## config.mk

```make
export PLATFORM = ihp-sg13g2
export DESIGN_NAME = tdc_stream_sequencer
export DESIGN_NICKNAME = d
export VERILOG_FILES = /design/src/rtl/tdc_stream_sequencer_pkg.sv /design/src/rtl/tdc_stream_sequencer_slots.sv /design/src/rtl/tdc_stream_sequencer.sv
export SDC_FILE = /design/constraint.sdc
export NUM_CORES = 1
export LEC_CHECK = 0
export CORE_MARGIN = 22
export CORE_UTILIZATION = 40
export DETAILED_ROUTE_END_ITERATION = 16
export DONT_BUFFER_PORTS = 1
export GPL_ROUTABILITY_DRIVEN = 0
export GPL_TIMING_DRIVEN = 0
export SKIP_LAST_GASP = 1
export SLEW_MARGIN = 5
export SYNTH_ARGS = -nofsm -noshare
export SYNTH_HDL_FRONTEND = slang
export SYNTH_SLANG_ARGS = --single-unit
export TNS_END_PERCENT = 1
```

## constraint.sdc

```tcl
create_clock -name clk -period 1.1 [get_ports clk]
set_input_delay 0.11 -clock clk [delete_from_list [all_inputs] [get_ports clk]]
set_output_delay 0.11 -clock clk [all_outputs]
set_load 0.02 [all_outputs]
```

## src/rtl/tdc_stream_sequencer_pkg.sv

```systemverilog
// Shared constants, state encoding and the sentinel clamp for the TDC stream sequencer.
package tdc_stream_sequencer_pkg;

  localparam int Np                = 10;
  localparam int PIXEL_NUM_PER_RAM = 3;
  localparam int DATA_NUM          = 2;

  localparam int CNT_W   = $clog2(DATA_NUM + 1);
  localparam int SLOT_W  = (DATA_NUM > 1) ? $clog2(DATA_NUM) : 1;
  localparam int DRAIN_N = PIXEL_NUM_PER_RAM * DATA_NUM;
  localparam int IDX_W   = (DRAIN_N > 1) ? $clog2(DRAIN_N) : 1;

  localparam logic [Np-1:0] NO_HIT = '1;

  typedef enum logic [1:0] {
    IDLE    = 2'd0,
    COLLECT = 2'd1,
    DRAIN   = 2'd2
  } state_t;

  // A real timestamp must never alias the empty-slot marker.
  function automatic logic [Np-1:0] clamp_hit(input logic [Np-1:0] d);
    return (d == NO_HIT) ? (NO_HIT - 1'b1) : d;
  endfunction

endpackage

```

## src/rtl/tdc_stream_sequencer_slots.sv

```systemverilog
// Per-pixel timestamp store: DATA_NUM slots filled in arrival order, with overflow strobe.
module tdc_pixel_slots
  import tdc_stream_sequencer_pkg::*;
(
  input  logic              clk,
  input  logic              res,
  input  logic              i_clear,
  input  logic              i_capture,
  input  logic              i_valid,
  input  logic [Np-1:0]     i_data,
  input  logic [SLOT_W-1:0] i_rd_idx,
  output logic [Np-1:0]     o_rd_data,
  output logic              o_ovf
);

  logic [Np-1:0]    r_slot [DATA_NUM];
  logic [CNT_W-1:0] r_cnt;
  logic             w_hit;
  logic             w_full;

  assign w_hit  = i_capture & i_valid;
  assign w_full = (r_cnt == CNT_W'(DATA_NUM));

  always_ff @(posedge clk or negedge res) begin
    if (!res) begin
      for (int i = 0; i < DATA_NUM; i++) r_slot[i] <= NO_HIT;
      r_cnt <= '0;
    end else if (i_clear) begin
      for (int i = 0; i < DATA_NUM; i++) r_slot[i] <= NO_HIT;
      r_cnt <= '0;
    end else if (w_hit && !w_full) begin
      for (int i = 0; i < DATA_NUM; i++) begin
        if (r_cnt == CNT_W'(i)) r_slot[i] <= clamp_hit(i_data);
      end
      r_cnt <= r_cnt + 1'b1;
    end
  end

  assign o_rd_data = r_slot[i_rd_idx];
  assign o_ovf     = w_hit & w_full;

endmodule

```

## src/rtl/tdc_stream_sequencer.sv

```systemverilog
// Collects per-pixel TDC hits during a window, then drains them as a dense wrEn/data stream.
//   state   | meaning
//   IDLE    | waiting for acqStart; slots cleared on the accepting edge
//   COLLECT | capturing hits per pixel until acqEnd
//   DRAIN   | emitting PIXEL_NUM_PER_RAM*DATA_NUM words, pixel-major
module tdc_stream_sequencer
  import tdc_stream_sequencer_pkg::*;
(
  input  logic                         clk,
  input  logic                         res,
  input  logic                         acqStart,
  input  logic                         acqEnd,
  input  logic [PIXEL_NUM_PER_RAM-1:0] evValid,
  input  logic [Np-1:0]                evData [PIXEL_NUM_PER_RAM],
  input  logic                         flagClr,
  output logic                         wrEn,
  output logic [Np-1:0]                data,
  output logic                         busy,
  output logic                         frameDone,
  output logic                         hitOvf,
  output logic                         acqOvr
);

  state_t                       r_state;
  logic [IDX_W-1:0]             r_idx;
  logic                         r_wr_en;
  logic [Np-1:0]                r_data;
  logic                         r_busy;
  logic                         r_frame_done;
  logic                         r_hit_ovf;
  logic                         r_acq_ovr;

  logic                         w_clear;
  logic                         w_capture;
  logic                         w_last;
  logic [SLOT_W-1:0]            w_slot;
  logic [PIXEL_NUM_PER_RAM-1:0] w_pix_hot;
  logic [Np-1:0]                w_word;
  logic [Np-1:0]                w_rd_data [PIXEL_NUM_PER_RAM];
  logic [PIXEL_NUM_PER_RAM-1:0] w_ovf;

  assign w_clear   = (r_state == IDLE) && acqStart;
  assign w_capture = (r_state == COLLECT);
  assign w_last    = (r_idx == IDX_W'(DRAIN_N - 1));

  for (genvar p = 0; p < PIXEL_NUM_PER_RAM; p++) begin : g_pix
    tdc_pixel_slots u_slots (
      .clk       (clk),
      .res       (res),
      .i_clear   (w_clear),
      .i_capture (w_capture),
      .i_valid   (evValid[p]),
      .i_data    (evData[p]),
      .i_rd_idx  (w_slot),
      .o_rd_data (w_rd_data[p]),
      .o_ovf     (w_ovf[p])
    );
  end

  // Split the flat drain index into a shared slot address and a one-hot pixel select.
  always_comb begin
    w_slot    = '0;
    w_pix_hot = '0;
    for (int p = 0; p < PIXEL_NUM_PER_RAM; p++) begin
      for (int s = 0; s < DATA_NUM; s++) begin
        if (r_idx == IDX_W'(p * DATA_NUM + s)) begin
          w_slot       = SLOT_W'(s);
          w_pix_hot[p] = 1'b1;
        end
      end
    end
  end

  always_comb begin
    w_word = '0;
    for (int p = 0; p < PIXEL_NUM_PER_RAM; p++) begin
      if (w_pix_hot[p]) w_word = w_rd_data[p];
    end
  end

  always_ff @(posedge clk or negedge res) begin
    if (!res) begin
      r_state      <= IDLE;
      r_idx        <= '0;
      r_wr_en      <= 1'b0;
      r_data       <= '0;
      r_busy       <= 1'b0;
      r_frame_done <= 1'b0;
    end else begin
      r_wr_en      <= 1'b0;
      r_data       <= '0;
      r_frame_done <= 1'b0;
      case (r_state)
        IDLE: begin
          if (acqStart) begin
            r_state <= COLLECT;
            r_busy  <= 1'b1;
          end
        end
        COLLECT: begin
          if (acqEnd) begin
            r_state <= DRAIN;
            r_idx   <= '0;
          end
        end
        DRAIN: begin
          r_wr_en      <= 1'b1;
          r_data       <= w_word;
          r_frame_done <= w_last;
          if (w_last) begin
            r_state <= IDLE;
            r_busy  <= 1'b0;
            r_idx   <= '0;
          end else begin
            r_idx <= r_idx + 1'b1;
          end
        end
        default: begin
          r_state <= IDLE;
          r_busy  <= 1'b0;
          r_idx   <= '0;
        end
      endcase
    end
  end

  // Sticky flags: a set event on the same edge as flagClr keeps the flag set.
  always_ff @(posedge clk or negedge res) begin
    if (!res) begin
      r_hit_ovf <= 1'b0;
      r_acq_ovr <= 1'b0;
    end else begin
      if (|w_ovf)       r_hit_ovf <= 1'b1;
      else if (flagClr) r_hit_ovf <= 1'b0;
      if (acqStart && (r_state != IDLE)) r_acq_ovr <= 1'b1;
      else if (flagClr)                  r_acq_ovr <= 1'b0;
    end
  end

  assign wrEn      = r_wr_en;
  assign data      = r_data;
  assign busy      = r_busy;
  assign frameDone = r_frame_done;
  assign hitOvf    = r_hit_ovf;
  assign acqOvr    = r_acq_ovr;

endmodule

```

After elaboration in Yosys (flattened, before gate mapping)
Index checks and enable logic that the tools add are counted.
{"block": "op_classes", "n_div": 0, "n_eq_ne": 19, "order_cmp": 1, "muxes": 60, "n_mul": 0, "bitwise_logic": 9, "shift": 0, "n_reduce_logical": 35, "n_addsub": 4}
{"cell": "$mux 10", "n": 22}
{"cell": "$mux 20", "n": 6}
{"cell": "$eq 10x10->1 const B", "n": 3}
{"cell": "$reduce_bool 2->1", "n": 12}
{"cell": "$mux 1", "n": 18}
{"cell": "$mux 2", "n": 9}
{"cell": "$reduce_and 2->1", "n": 7}
{"cell": "$pmux 3 s3", "n": 1}
{"cell": "$eq 2x1->1 const B", "n": 4}
{"cell": "$eq 2x2->1 const B", "n": 4}
{"cell": "$logic_not 2->1", "n": 4}
{"cell": "$add 2x1->2 const B", "n": 3}
{"cell": "$and 1x1->1", "n": 6}
{"cell": "$eq 3x2->1 const B", "n": 2}
{"cell": "$eq 3x3->1 const B", "n": 2}
{"cell": "$mux 3", "n": 2}
{"cell": "$ne 2x2->1 const B", "n": 3}
{"cell": "$pmux 2 s3", "n": 1}
{"cell": "$reduce_and 3->1", "n": 2}
{"cell": "$logic_and 1x1->1", "n": 5}
{"cell": "$add 3x1->3 const B", "n": 1}
{"cell": "$eq 3x1->1 const B", "n": 1}
{"cell": "$logic_not 1->1", "n": 3}
{"cell": "$logic_not 3->1", "n": 1}
{"cell": "5 further kinds", "n": 6}
{"block": "totals", "word_cells": 145, "rom_bits": 0, "mem_bits_rw": 0, "memories": 0, "output_inout_bits": 15, "in_bits": 38, "register_bits": 86, "latch_bits": 0}

Depth between registers and ports, before layout
Gate-level depths: netlist (run 1).
{"block": "logic_depth", "ltp_word": 14, "ltp_mapped": 7, "depth_no_buf": 4}

Hierarchy
From an unflattened synthesis (run 1), not the netlist that was laid out.
{"block": "hier_totals", "cells_unflattened": 421, "area_unflattened_um2": 7424.5}
{"mod": "tdc_pixel_slots", "area_per_inst_um2": 1861.6, "seq_area_each_um2": 1077.8, "cells_each": 107, "instances": 3}
{"mod": "tdc_stream_sequencer", "area_per_inst_um2": 1839.8, "seq_area_each_um2": 979.8, "cells_each": 100, "instances": 1}

Worst setup path after synthesis (run 1)
No wires, ideal clock.
{"block": "synth_timing", "kind": "register to register", "from": "register r_state[1]", "to": "register g_pix[1].u_slots.r_slot[8] (netlist bit)", "n_path_buf": 3, "synth_period_minus_slack_ps": 867, "path_stages_with_launch": 8, "slack_ps": 233, "arrival_time_ps": 740, "required_ps": 973, "setup_ps": 127, "path_cell_list": "dfrbpq_1 buf_8 nor2b_2 nand3_1 buf_4 buf_4 nand3_1 o21ai_1"}
{"block": "synth_between", "elab_chain_len": 5, "elab_cells_between_ends": 9, "cone_classes": "eq/ne (1); mux (1); bitwise (1); reduce/logical (6)"}
{"item": "start, declared", "line_no": "tdc_stream_sequencer.sv:24", "rtl": "state_t r_state;"}
{"item": "start signal, assigned", "line_no": "tdc_stream_sequencer.sv:83", "rtl": "r_state <= IDLE;"}
{"item": "start signal, assigned", "line_no": "tdc_stream_sequencer.sv:96", "rtl": "r_state <= COLLECT;"}
{"item": "start signal, assigned", "line_no": "tdc_stream_sequencer.sv:102", "rtl": "r_state <= DRAIN;"}
{"item": "$eq 2x1->1", "line_no": "tdc_stream_sequencer.sv:43", "rtl": "assign w_capture = (r_state == COLLECT);"}
{"item": "$and 1x1->1", "line_no": "tdc_stream_sequencer_slots.sv:21", "rtl": "assign w_hit = i_capture & i_valid;"}
{"item": "$logic_and 1x1->1", "line_no": "tdc_stream_sequencer_slots.sv:31", "rtl": "end else if (w_hit && !w_full) begin"}
{"item": "$reduce_bool 2->1 (no source line)"}
{"item": "$reduce_and 2->1 (no source line)"}
{"item": "end signal, assigned by index", "line_no": "tdc_stream_sequencer_slots.sv:33", "rtl": "if (r_cnt == CNT_W'(i)) r_slot[i] <= clamp_hit(i_data);"}
{"item": "end, declared", "line_no": "tdc_stream_sequencer_slots.sv:16", "rtl": "logic [Np-1:0] r_slot [DATA_NUM];"}
Several ways; a longest one is shown, not always the timed one.
A chain may end at the register's enable or synchronous reset.

Final worst setup path (run 1)
{"block": "layout_timing", "from": "register r_state[1]", "to": "register g_pix[1].u_slots.r_slot[3] (netlist bit)"}
The elaborated chain is that of the path after synthesis.

==> impl_metrics.csv, run 1 <==
group,metric,value,unit
cts,worst_setup_hold_path_clk_slew,0.04,ns
critical_path,endpoint_kind,"flop",
logic_synthesis,combined_area_of_all_synthesized_cells,7430,sq um
pwr,ir_drop_worst_case_vdd,13400,uV
floorplanning,core.rowCount,35,
drt,drt-initial-drc-count,161,
logic_synthesis,postSynthRegisterBits,86,
drt,number_of_iterations_in_the_first_detailed_routing_pass,4,
critical_path,worst-endpoint-arrival,1.31,ns
outcome,failed_checks,"max-fanout violations, negative setup slack",
floorplanning,die_w,180,microns
pwr,power.switching_fraction,24.3,%
flow_run,timing.max_cap.violations,0,
pwr,switching_power,2.72,mW
floorplanning,ios,53,
global_route,number_of_antenna_violations_at_the_first_check_in_global_routing,0,
pwr,clock_network_fraction_of_total_power,17.4,%
sta,drv_slew,0,
critical_path,worstPathBufferInverterCount,6,
cts,tritoncts,"done",
pwr,internal_power,8.47,mW
sta,maxSlewHeadroom,84.4,%
final_layout,commonest_non_fill_non_tap_cell_in_the_layout,"sg13g2_o21ai_1",
drt,route.detailed.drc,0,
critical_path,timing.setup.critical_path_class,"flop to flop",
critical_path,timing.critical_path.max_delay_family,"buffers and inverters",
drt,detail_route.vias_per_cell,6.77,
global_route,grt_usage,6.77,%
sta,drv_fanout,3,
pwr,leak_pwr,623,nW
floorplanning,start_util,41.3,%
place,place_hpwl,11300,microns
pwr,combPwrFrac,27.6,%
critical_path,r2r_setup_slack,-0.004,ns
final_layout,drive_gt1_share,18.0,%
floorplanning,dieArea,32500,sq um
global_route,wire_length_of_the_first_global_routing_pass,24800,microns
final_layout,design.final.nets,509,
sta,setup_total_negative_slack,-0.0152,ns
place,dp_worst_slack,-0.523,ns
sta,hold_viol_final,0,
sta,clock.fmax,0.906,GHz
sta,worst_slack,-0.00417,ns
logic_synthesis,syn-mean-instance-area,19.9,sq um
logic_synthesis,synth_cell_type_count,29,
outcome,run_status,"finished, violations left",
pwr,fin_total_pwr,11.2,mW
sta,setup_violations,5,
logic_synthesis,yosysWarnings,1,
sta,min_period_over_period,100,%
floorplanning,core_area,18000,sq um
global_route,gr-total-overflow,0,
drt,drt-total-wl,16100,microns
cts,clkLatencyLatePin,0.34,ns
cts,worst_case_clock_buffer_depth,2,
place,dp.cells,399,
pwr,seqPwrFrac,55.0,%
drt,final_antenna_net_count,0,
critical_path,start_kind,"flop",
place,place.port_buffers,0,
critical_path,worst_path_largest_cell_delay,0.20,ns
logic_synthesis,syn-instance-count,373,
hold_path,min-delay-path-class,"primary input to async pin",
sta,timing_worst_slew_pin_value,0.390,ns
final_layout,fillerInstances,961,
floorplanning,n_tap_cell,0,
final_layout,most-common-layout-cells,"sg13g2_o21ai_1 (84), sg13g2_dfrbpq_1 (83), sg13g2_nand3_1 (60)",
sta,rsz_0062_raised_after_global_routing,"yes",
drt,wire_per_inst,33.7,microns
final_layout,num_antenna_cells,0,
floorplanning,die_y,180,microns
logic_synthesis,seq_area_frac_synth,56.7,%
cts,cts_h_tree_depth,4,
cts,cts_sink_count,86,
cts,clockRootBuffer,"sg13g2_buf_4",
critical_path,path_max_fanout,7,
logic_synthesis,postSynthNetCount,411,
final_layout,synthToLayoutAreaGrowth,24.1,%
critical_path,crit_top_cell,"sg13g2_buf_16",
sta,timing.clock.skew,0.00313,ns
critical_path,cpMaxStageDelayCell,"sg13g2_dfrbpq_2",
cts,cts_made_buffers,17,
global_route,largest_net_degree_at_the_start_of_global_routing,87,
critical_path,worstPathCellList,"buf_8 -> buf_16 -> nor2b_2 -> nand3_1 -> buf_4 -> buf_16 -> buf_16 -> buf_4 -> o21ai_1",
final_layout,stdcell_count,479,
critical_path,required,1.30,ns
drt,vias,3245,
global_route,first_global_vias,3465,
sta,period_needed,1.10,ns
pwr,pwr_density_cell,1210,nW/um^2
==> cell type report <==
class / count / area [sq um] / area share [%]
flip-flops and latches: 86 / 4220 / 45.8
multi-input cells: 248 / 2710 / 29.4
repair buffers: 79 / 1300 / 14.1
plain buffers: 27 / 475 / 5.16
clock buffers: 17 / 392 / 4.25
inverters: 12 / 68.9 / 0.748
clock inverters: 10 / 54.4 / 0.591
==> power groups by stage <==
stage / logic [mW] / registers (mW) / clock network, mW
after floorplan: 1.94 / 6.04 / 0
after global placement: 2.34 / 6.16 / 0
after detailed placement: 2.53 / 6.20 / 0
after CTS: 2.84 / 6.15 / 1.98
after global routing: 3.37 / 6.22 / 2.10
final: 3.09 / 6.15 / 1.95
==> routing by layer <==
layer   wire length [microns]  GRT usage [%]
Metal2                   8240           17.0
Metal5                     13              0
Metal4                    637         0.0822
Metal3                   7230           10.8
==> what timing repair did <==
item / 4_1_cts / 5_1_grt
endpoints found under the setup margin: 82 / 68
pin swaps: 4 / 4
setup buffers: 4 / 11
resized for setup: 49 / 15
hold endpoints to repair: 134 / 36
hold buffers: 36 / 2
==> through the flow <==
stage	hold slack [ns]	util, %	instance area, sq um
after floorplan	0.191	-	7430
after global placement	0.194	41.3	7430
after detailed placement	0.195	42.4	7620
after CTS	-0.0940	49.3	8870
after global routing	0.00551	51.3	9220
final	0.0158	51.3	9220
==> logic make-up after synthesis <==
kind of cell	count (synthesis)	share of synthesized area (%)
simple gates	127	16.1
compound gates	98	12.1
flops	86	56.7
buf+inv	39	6.74
mux	23	8.31
==> worst paths after layout <==
check                                               to  cells past startpoint                  startpoint
min                          g_pix[2].u_slots.r_cnt[0]                      1                         res
min in group clk             g_pix[0].u_slots.r_cnt[0]                      3                  evValid[0]
min reg2reg                 g_pix[1].u_slots.r_slot[5]                      2  g_pix[1].u_slots.r_slot[5]
max reg2reg                 g_pix[1].u_slots.r_slot[3]                      9                  r_state[1]
max in group asynchronous  g_pix[0].u_slots.r_slot[12]                      2                         res
max                         g_pix[1].u_slots.r_slot[3]                      9                  r_state[1]
==> state kept, by name, summed over array words and instances (netlist names) <==
name	count
frameDone	1
g_pix.u_slots.r_slot	60
hitOvf	1
data	10
acqOvr	1
g_pix.u_slots.r_cnt	6
wrEn	1
busy	1
r_idx	3
r_state	2
==> synth_stat cells <==
cell | n | share of area, %
sg13g2_a21oi_1 | 8 | 0.98
sg13g2_buf_2 | 4 | 0.49
sg13g2_or3_1 | 1 | 0.17
sg13g2_and3_1 | 3 | 0.51
sg13g2_nand3_1 | 60 | 7.3
sg13g2_nor2_1 | 4 | 0.39
sg13g2_nand2b_2 | 2 | 0.39
sg13g2_and4_1 | 1 | 0.20
sg13g2_nor2b_2 | 2 | 0.34
sg13g2_buf_1 | 1 | 0.098
sg13g2_nand2b_1 | 12 | 1.5
sg13g2_a22oi_1 | 5 | 0.73
sg13g2_nand2_2 | 1 | 0.15
sg13g2_mux2_1 | 13 | 3.2
sg13g2_buf_4 | 14 | 2.7
sg13g2_nor3_1 | 7 | 0.86
sg13g2_nand2_1 | 13 | 1.3
sg13g2_nand3b_1 | 1 | 0.17
sg13g2_nand4_1 | 8 | 1.2
sg13g2_nor3_2 | 1 | 0.22
sg13g2_mux4_1 | 10 | 5.1
sg13g2_o21ai_1 | 84 | 10
sg13g2_nor2_2 | 4 | 0.59
sg13g2_buf_8 | 8 | 2.5
sg13g2_dfrbpq_1 | 86 | 57
sg13g2_or2_1 | 1 | 0.12
sg13g2_nor2b_1 | 6 | 0.73
sg13g2_inv_1 | 12 | 0.88
sg13g2_a21o_1 | 1 | 0.17
Note: power is estimated with default switching activity, not from simulation.
==> run 2: changes to the inputs <==
--- a/config.mk
+++ b/config.mk
@@ -11,6 +11,7 @@
 export DONT_BUFFER_PORTS = 1
 export GPL_ROUTABILITY_DRIVEN = 0
 export GPL_TIMING_DRIVEN = 0
+export RECOVER_POWER = 50
 export SKIP_LAST_GASP = 1
 export SLEW_MARGIN = 5
 export SYNTH_ARGS = -nofsm -noshare
==> run 2 against run 1 <==
Compared with the run above: the run still ends with max-fanout violations, negative setup slack unresolved; first-iteration DRC count up 1.2%; final cell count unchanged; die area unchanged; design area down 0.73%; sequential share of layout area up 0.34 points; combinational power about the same; via count up 0.37%; non-clock buffer count unchanged; maximum frequency about the same; clock-buffer cell count unchanged; critical path depth unchanged; utilization down 0.37 points.
==> impl_metrics.csv, run 2 (synthesis gave the netlist of run 1 again) <==
group,metric,value,unit
outcome,run_status,"finished, violations left",
outcome,failed_checks,"max-fanout violations, negative setup slack",
cts,cts_h_tree_depth,4,
drt,routed_length_on_metal4,637,microns
critical_path,r2r_setup_slack,-0.005,ns
critical_path,crit_path_start,"r_state[1]",
pwr,fin_total_pwr,11.2,mW
global_route,gr-total-overflow,0,
drt,drt-initial-drc-count,163,
drt,wire_per_inst,33.7,microns
floorplanning,core_area,18000,sq um
critical_path,r2r_start,"r_state[1]",
floorplanning,dieArea,32500,sq um
critical_path,start_kind,"flop",
final_layout,synthToLayoutAreaGrowth,23.2,%
flow_run,timing.max_cap.violations,0,
drt,route.detailed.drc,0,
critical_path,path_max_fanout,7,
critical_path,worst-endpoint-arrival,1.31,ns
global_route,first_global_vias,3465,
hold_path,timing.hold.worst.start,"evValid[0]",
final_layout,commonest_non_fill_non_tap_cell_in_the_layout,"sg13g2_o21ai_1",
floorplanning,die_w,180,microns
sta,worst_slack,-0.00456,ns
drt,detailroute.wirelength.metal3,7260,microns
sta,drv_slew,0,
drt,metal2Wirelength,8260,microns
cts,cts_sink_count,86,
floorplanning,core.rowCount,35,
hold_path,min-delay-path-class,"primary input to flop",
floorplanning,n_tap_cell,0,
sta,timing.clock.skew,0.00293,ns
cts,clockRootBuffer,"sg13g2_buf_4",
sta,setup_violations,5,
pwr,pwr_density_cell,1220,nW/um^2
final_layout,num_antenna_cells,0,
cts,cts_made_buffers,17,
final_layout,design.final.nets,509,
sta,final.hold.worst_slack,0.0417,ns
cts,worst_setup_hold_path_clk_slew,0.04,ns
floorplanning,start_util,41.3,%
final_layout,largest_reg_by_ff_count,"g_pix.u_slots.r_slot",
sta,drv_fanout,3,
sta,rsz_0062_raised_after_global_routing,"yes",
cts,clkLatencyLatePin,0.34,ns
sta,period_needed,1.10,ns
drt,final_antenna_net_count,0,
global_route,largest_net_degree_at_the_start_of_global_routing,87,
place,place_hpwl,11300,microns
final_layout,most-common-layout-cells,"sg13g2_o21ai_1 (84), sg13g2_dfrbpq_1 (83), sg13g2_nand3_1 (60)",
critical_path,timing.setup.critical_path_class,"flop to flop",
sta,hold_viol_final,0,
drt,drt-total-wl,16200,microns
global_route,wire_length_of_the_first_global_routing_pass,24800,microns
floorplanning,ios,53,
sta,timing_worst_slew_pin_value,0.720,ns
sta,min_period_over_period,100,%
critical_path,required,1.30,ns
global_route,number_of_antenna_violations_at_the_first_check_in_global_routing,0,
sta,clock.fmax,0.905,GHz
pwr,leak_pwr,625,nW
pwr,ir_drop_worst_case_vdd,13500,uV
sta,maxSlewHeadroom,71.3,%
drt,detail_route.vias_per_cell,6.80,
cts,tritoncts,"done",
critical_path,endpoint_kind,"flop",
cts,worst_case_clock_buffer_depth,2,
place,dp_worst_slack,-0.523,ns
final_layout,largest_reg_flops,60,
place,place.port_buffers,0,
drt,vias,3257,
global_route,grt_usage,6.77,%
drt,number_of_iterations_in_the_first_detailed_routing_pass,4,
floorplanning,die_y,180,microns
final_layout,drive_gt1_share,18.0,%
-- run 2: cell type report --
cell class | count | area, sq um
clock inverters | 10 | 54.4
fillers | 968 | 8820
plain buffers | 27 | 475
flip-flops and latches | 86 | 4220
inverters | 12 | 68.9
multi-input cells | 248 | 2710
clock buffers | 17 | 392
repair buffers | 79 | 1230
-- run 2: final timing paths --
path,endpoint,cells after the start
worst max-delay path,g_pix[1].u_slots.r_slot[3],9
worst min-delay path,g_pix[0].u_slots.r_cnt[0],3
worst max register to register,g_pix[1].u_slots.r_slot[3],9
worst min register to register,g_pix[1].u_slots.r_slot[5],2
max in group asynchronous,g_pix[0].u_slots.r_slot[12],2
min in group asynchronous,g_pix[2].u_slots.r_cnt[0],1
-- run 2: repair_timing --
| action | 4_1_cts | 5_1_grt |
|---|---|---|
| setup endpoints to repair | 82 | 68 |
| setup buffers | 4 | 11 |
| gates resized for setup | 49 | 15 |
| pin swaps | 4 | 4 |
| hold buffers | 36 | 2 |
| cloned | 0 | 0 |
| endpoints found under the hold margin | 134 | 36 |
-- run 2: report_power, final --
group	internal, mW	switching (mW)
sequential	5.66	0.487
combinational	1.67	1.40
clock	1.12	0.822
total	8.45	2.71
-- run 2: critical path, stage by stage (launching register included) --
cell             delay, ns
sg13g2_dfrbpq_2       0.20
sg13g2_buf_8          0.08
sg13g2_buf_16         0.07
sg13g2_nor2b_2        0.08
sg13g2_nand3_1        0.11
sg13g2_buf_4          0.11
sg13g2_buf_16         0.08
sg13g2_buf_16         0.07
sg13g2_buf_4          0.07
sg13g2_o21ai_1        0.09
-- run 2: metal layers --
metal	GRT usage, %	vias to the layer above	share of wire, %
Metal3	10.8	97	45
Metal1	-	1635	-
Metal2	17.0	1525	51
Metal5	0	-	0
Metal4	0.0822	0	3.9
-- run 2: per-stage QoR --
stage / utilization [%] / area [sq um] / setup TNS (ns) / instances
after floorplan: - / 7430 / 0 / 373
after global placement: 41.3 / 7430 / 0 / 373
after detailed placement: 42.4 / 7620 / -22.98 / 399
after CTS: 49.3 / 8870 / -0.920 / 466
after global routing: 50.9 / 9150 / -3.22 / 479
final: 50.9 / 9150 / -0.0150 / 479
==> run 3: changes to the inputs <==
--- a/config.mk
+++ b/config.mk
@@ -5,6 +5,7 @@
 export SDC_FILE = /design/constraint.sdc
 export NUM_CORES = 1
 export LEC_CHECK = 0
+export ABC_AREA = 1
 export CORE_MARGIN = 22
 export CORE_UTILIZATION = 40
 export DETAILED_ROUTE_END_ITERATION = 16
==> run 3 against run 2 <==
Compared with the run above: the flow finishes with violations (negative hold slack, max-fanout violations, negative setup slack); sequential cell count stayed put; first-iteration DRC count down 20%; largest cell class unchanged; utilization decreased by 2.5 points; sequential power up 2%.
==> impl_metrics.csv, run 3 <==
group,metric,value,unit
critical_path,r2r_start,"r_idx[0]",
logic_synthesis,syn-mean-instance-area,14.8,sq um
drt,number_of_iterations_in_the_first_detailed_routing_pass,4,
sta,min_period_over_period,101,%
drt,detailroute.wirelength.metal3,7010,microns
critical_path,timing.setup.critical_path_class,"flop to flop",
flow_run,timing.max_cap.violations,0,
cts,cts_made_buffers,17,
global_route,number_of_antenna_violations_at_the_first_check_in_global_routing,0,
logic_synthesis,combined_area_of_all_synthesized_cells,7480,sq um
sta,maxSlewHeadroom,82.5,%
pwr,fin_total_pwr,11.1,mW
sta,final.hold.worst_slack,-0.123,ns
floorplanning,die_w,181,microns
floorplanning,start_util,41.5,%
final_layout,largest_reg_by_ff_count,"g_pix.u_slots.r_slot",
critical_path,path_max_fanout,8,
cts,cts_h_tree_depth,4,
critical_path,critical_path.reg2reg.endpoint,"data[1]",
floorplanning,n_tap_cell,0,
floorplanning,core.rowCount,35,
logic_synthesis,yosysTopAreaCellShare,56.3,%
logic_synthesis,postSynthNetCount,542,
sta,timing.clock.skew,0.00640,ns
place,place_hpwl,11300,microns
drt,metal2Wirelength,7870,microns
pwr,leak_pwr,627,nW
global_route,first_global_vias,3631,
final_layout,design.final.nets,619,
logic_synthesis,syn-instance-count,504,
drt,routed_length_on_metal4,259,microns
logic_synthesis,synth.most_common_cell,"sg13g2_nand2_1",
logic_synthesis,synth_common_cells,"sg13g2_nand2_1 (142), sg13g2_dfrbpq_1 (86), sg13g2_inv_1 (78)",
logic_synthesis,synth_ff_type,"sg13g2_dfrbpq_1",
sta,drv_fanout,2,
final_layout,synthToLayoutAreaGrowth,16.7,%
sta,hold_viol_final,70,
sta,clock.fmax,0.898,GHz
final_layout,multi_input_area,2670,sq um
sta,period_needed,1.11,ns
drt,routed.top_layer,"Metal4",
critical_path,endpoint,"data[1]",
outcome,run_status,"finished, violations left",
critical_path,endpoint_kind,"flop",
drt,drt-total-wl,15100,microns
critical_path,r2r_setup_slack,-0.01,ns
drt,wire_per_inst,25.7,microns
cts,tritoncts,"done",
floorplanning,ios,53,
critical_path,start_kind,"flop",
floorplanning,core_area,18000,sq um
outcome,failed_checks,"negative hold slack, max-fanout violations, negative setup slack",
logic_synthesis,postSynthRegisterBits,86,
logic_synthesis,seq_area_frac_synth,56.3,%
cts,worst_setup_hold_path_clk_slew,0.04,ns
critical_path,required,1.31,ns
logic_synthesis,synth_top_area_cell,"sg13g2_dfrbpq_1",
critical_path,r2r.worst_path.cells,9,
final_layout,num_antenna_cells,0,
drt,vias,3428,
logic_synthesis,synth_cell_type_count,21,
sta,setup_total_negative_slack,-0.0361,ns
pwr,pwr_density_cell,1270,nW/um^2
pwr,ir_drop_worst_case_vdd,47600,uV
global_route,largest_net_degree_at_the_start_of_global_routing,87,
sta,worst_slack,-0.0141,ns
drt,drt-initial-drc-count,131,
final_layout,fillerInstances,1066,
global_route,grt_usage,6.49,%
critical_path,crit_path_start,"r_idx[0]",
sta,setup_violations,5,
final_layout,most-common-layout-cells,"sg13g2_nand2_1 (141), sg13g2_inv_1 (88), sg13g2_dfrbpq_1 (86)",
final_layout,drive_gt1_share,11.7,%
cts,clockRootBuffer,"sg13g2_buf_4",
cts,clkLatencyLatePin,0.34,ns
global_route,gr-total-overflow,0,
logic_synthesis,yosysWarnings,1,
cts,worst_case_clock_buffer_depth,2,
place,place.port_buffers,0,
sta,rsz_0062_raised_after_global_routing,"yes",
drt,route.detailed.drc,0,
drt,detail_route.vias_per_cell,5.82,
drt,final_antenna_net_count,0,
sta,drv_slew,0,
final_layout,commonest_non_fill_non_tap_cell_in_the_layout,"sg13g2_nand2_1",
global_route,wire_length_of_the_first_global_routing_pass,24000,microns
cts,cts_sink_count,86,
floorplanning,die_y,181,microns
final_layout,final_core_util,48.4,%
floorplanning,dieArea,32700,sq um
final_layout,largest_reg_flops,60,
critical_path,worst-endpoint-arrival,1.32,ns
final_layout,area_of_all_sequential_standard_cells,4210,sq um
hold_path,min-delay-path-class,"primary input to async pin",
sta,timing_worst_slew_pin_value,0.439,ns
logic_synthesis,netlist_top_cells_area,"sg13g2_dfrbpq_1 (56%), sg13g2_nand2_1 (14%), sg13g2_o21ai_1 (9.2%)",
==> run 3: cell type report <==
cell class,count,share of cell area (%)
plain buffers,10,1.18
inverters,88,5.74
clock buffers,17,4.49
flip-flops and latches,86,48.3
clock inverters,10,0.624
repair buffers,58,9.15
multi-input cells,320,30.6
==> run 3: routing by layer <==
metal	vias up	track usage, %
Metal5	-	0
Metal4	0	0
Metal3	49	10.3
Metal2	1567	16.4
Metal1	1812	-
==> run 3: power by group <==
group,internal [mW],total (mW),switching (mW)
clock network,1.12,1.94,0.814
registers,5.85,6.26,0.409
logic,1.06,2.88,1.82
==> run 3: repair_timing <==
| action | in CTS | in global routing |
|---|---|---|
| resized for setup | 11 | 12 |
| hold buffers | 34 | 1 |
| hold endpoints to repair | 149 | 16 |
| setup buffers | 0 | 0 |
| pin swaps | 0 | 0 |
| endpoints found under the setup margin | 49 | 67 |
==> run 3: worst min path at each step <==
stage | start | to | slack [ns] | cells after the start
after global routing | res | g_pix[0].u_slots.r_cnt[0] | -0.11 | 0
after detailed placement | evData[17] | g_pix[1].u_slots.r_slot[7] | 0.19 | 1
final | res | g_pix[0].u_slots.r_cnt[0] | -0.12 | 0
after CTS | res | g_pix[0].u_slots.r_slot[19] | -0.07 | 0
after floorplan | evData[11] | g_pix[1].u_slots.r_slot[11] | 0.19 | 1
after global placement | evData[17] | g_pix[1].u_slots.r_slot[17] | 0.19 | 1
==> run 3: per-stage QoR <==
step	cells	instance area [sq um]	setup slack, ns	hold slack [ns]
after floorplan	504	7480	0.276	0.191
after global placement	504	7480	-0.0186	0.195
after detailed placement	527	7640	-0.228	0.195
after CTS	588	8670	-0.0288	-0.0665
after global routing	589	8730	-0.0980	-0.115
final	589	8730	-0.0141	-0.123
==> run 3: cells by family after synthesis <==
kind of cell,Yosys count,synth area share [%]
AND/OR/NAND/NOR,226,24.1
AO/OA/AOI/OAI,94,11.5
buffers and inverters,98,8.08
flip-flops,86,56.3
==> run 3: worst max-delay path, stage by stage (launching register included) <==
cell	delay, ns
sg13g2_dfrbpq_1	0.22
sg13g2_inv_2	0.07
sg13g2_a21oi_2	0.09
sg13g2_buf_8	0.11
sg13g2_inv_2	0.05
sg13g2_buf_4	0.08
sg13g2_buf_2	0.12
sg13g2_nand3_1	0.05
sg13g2_nand2_1	0.09
sg13g2_a21oi_1	0.10
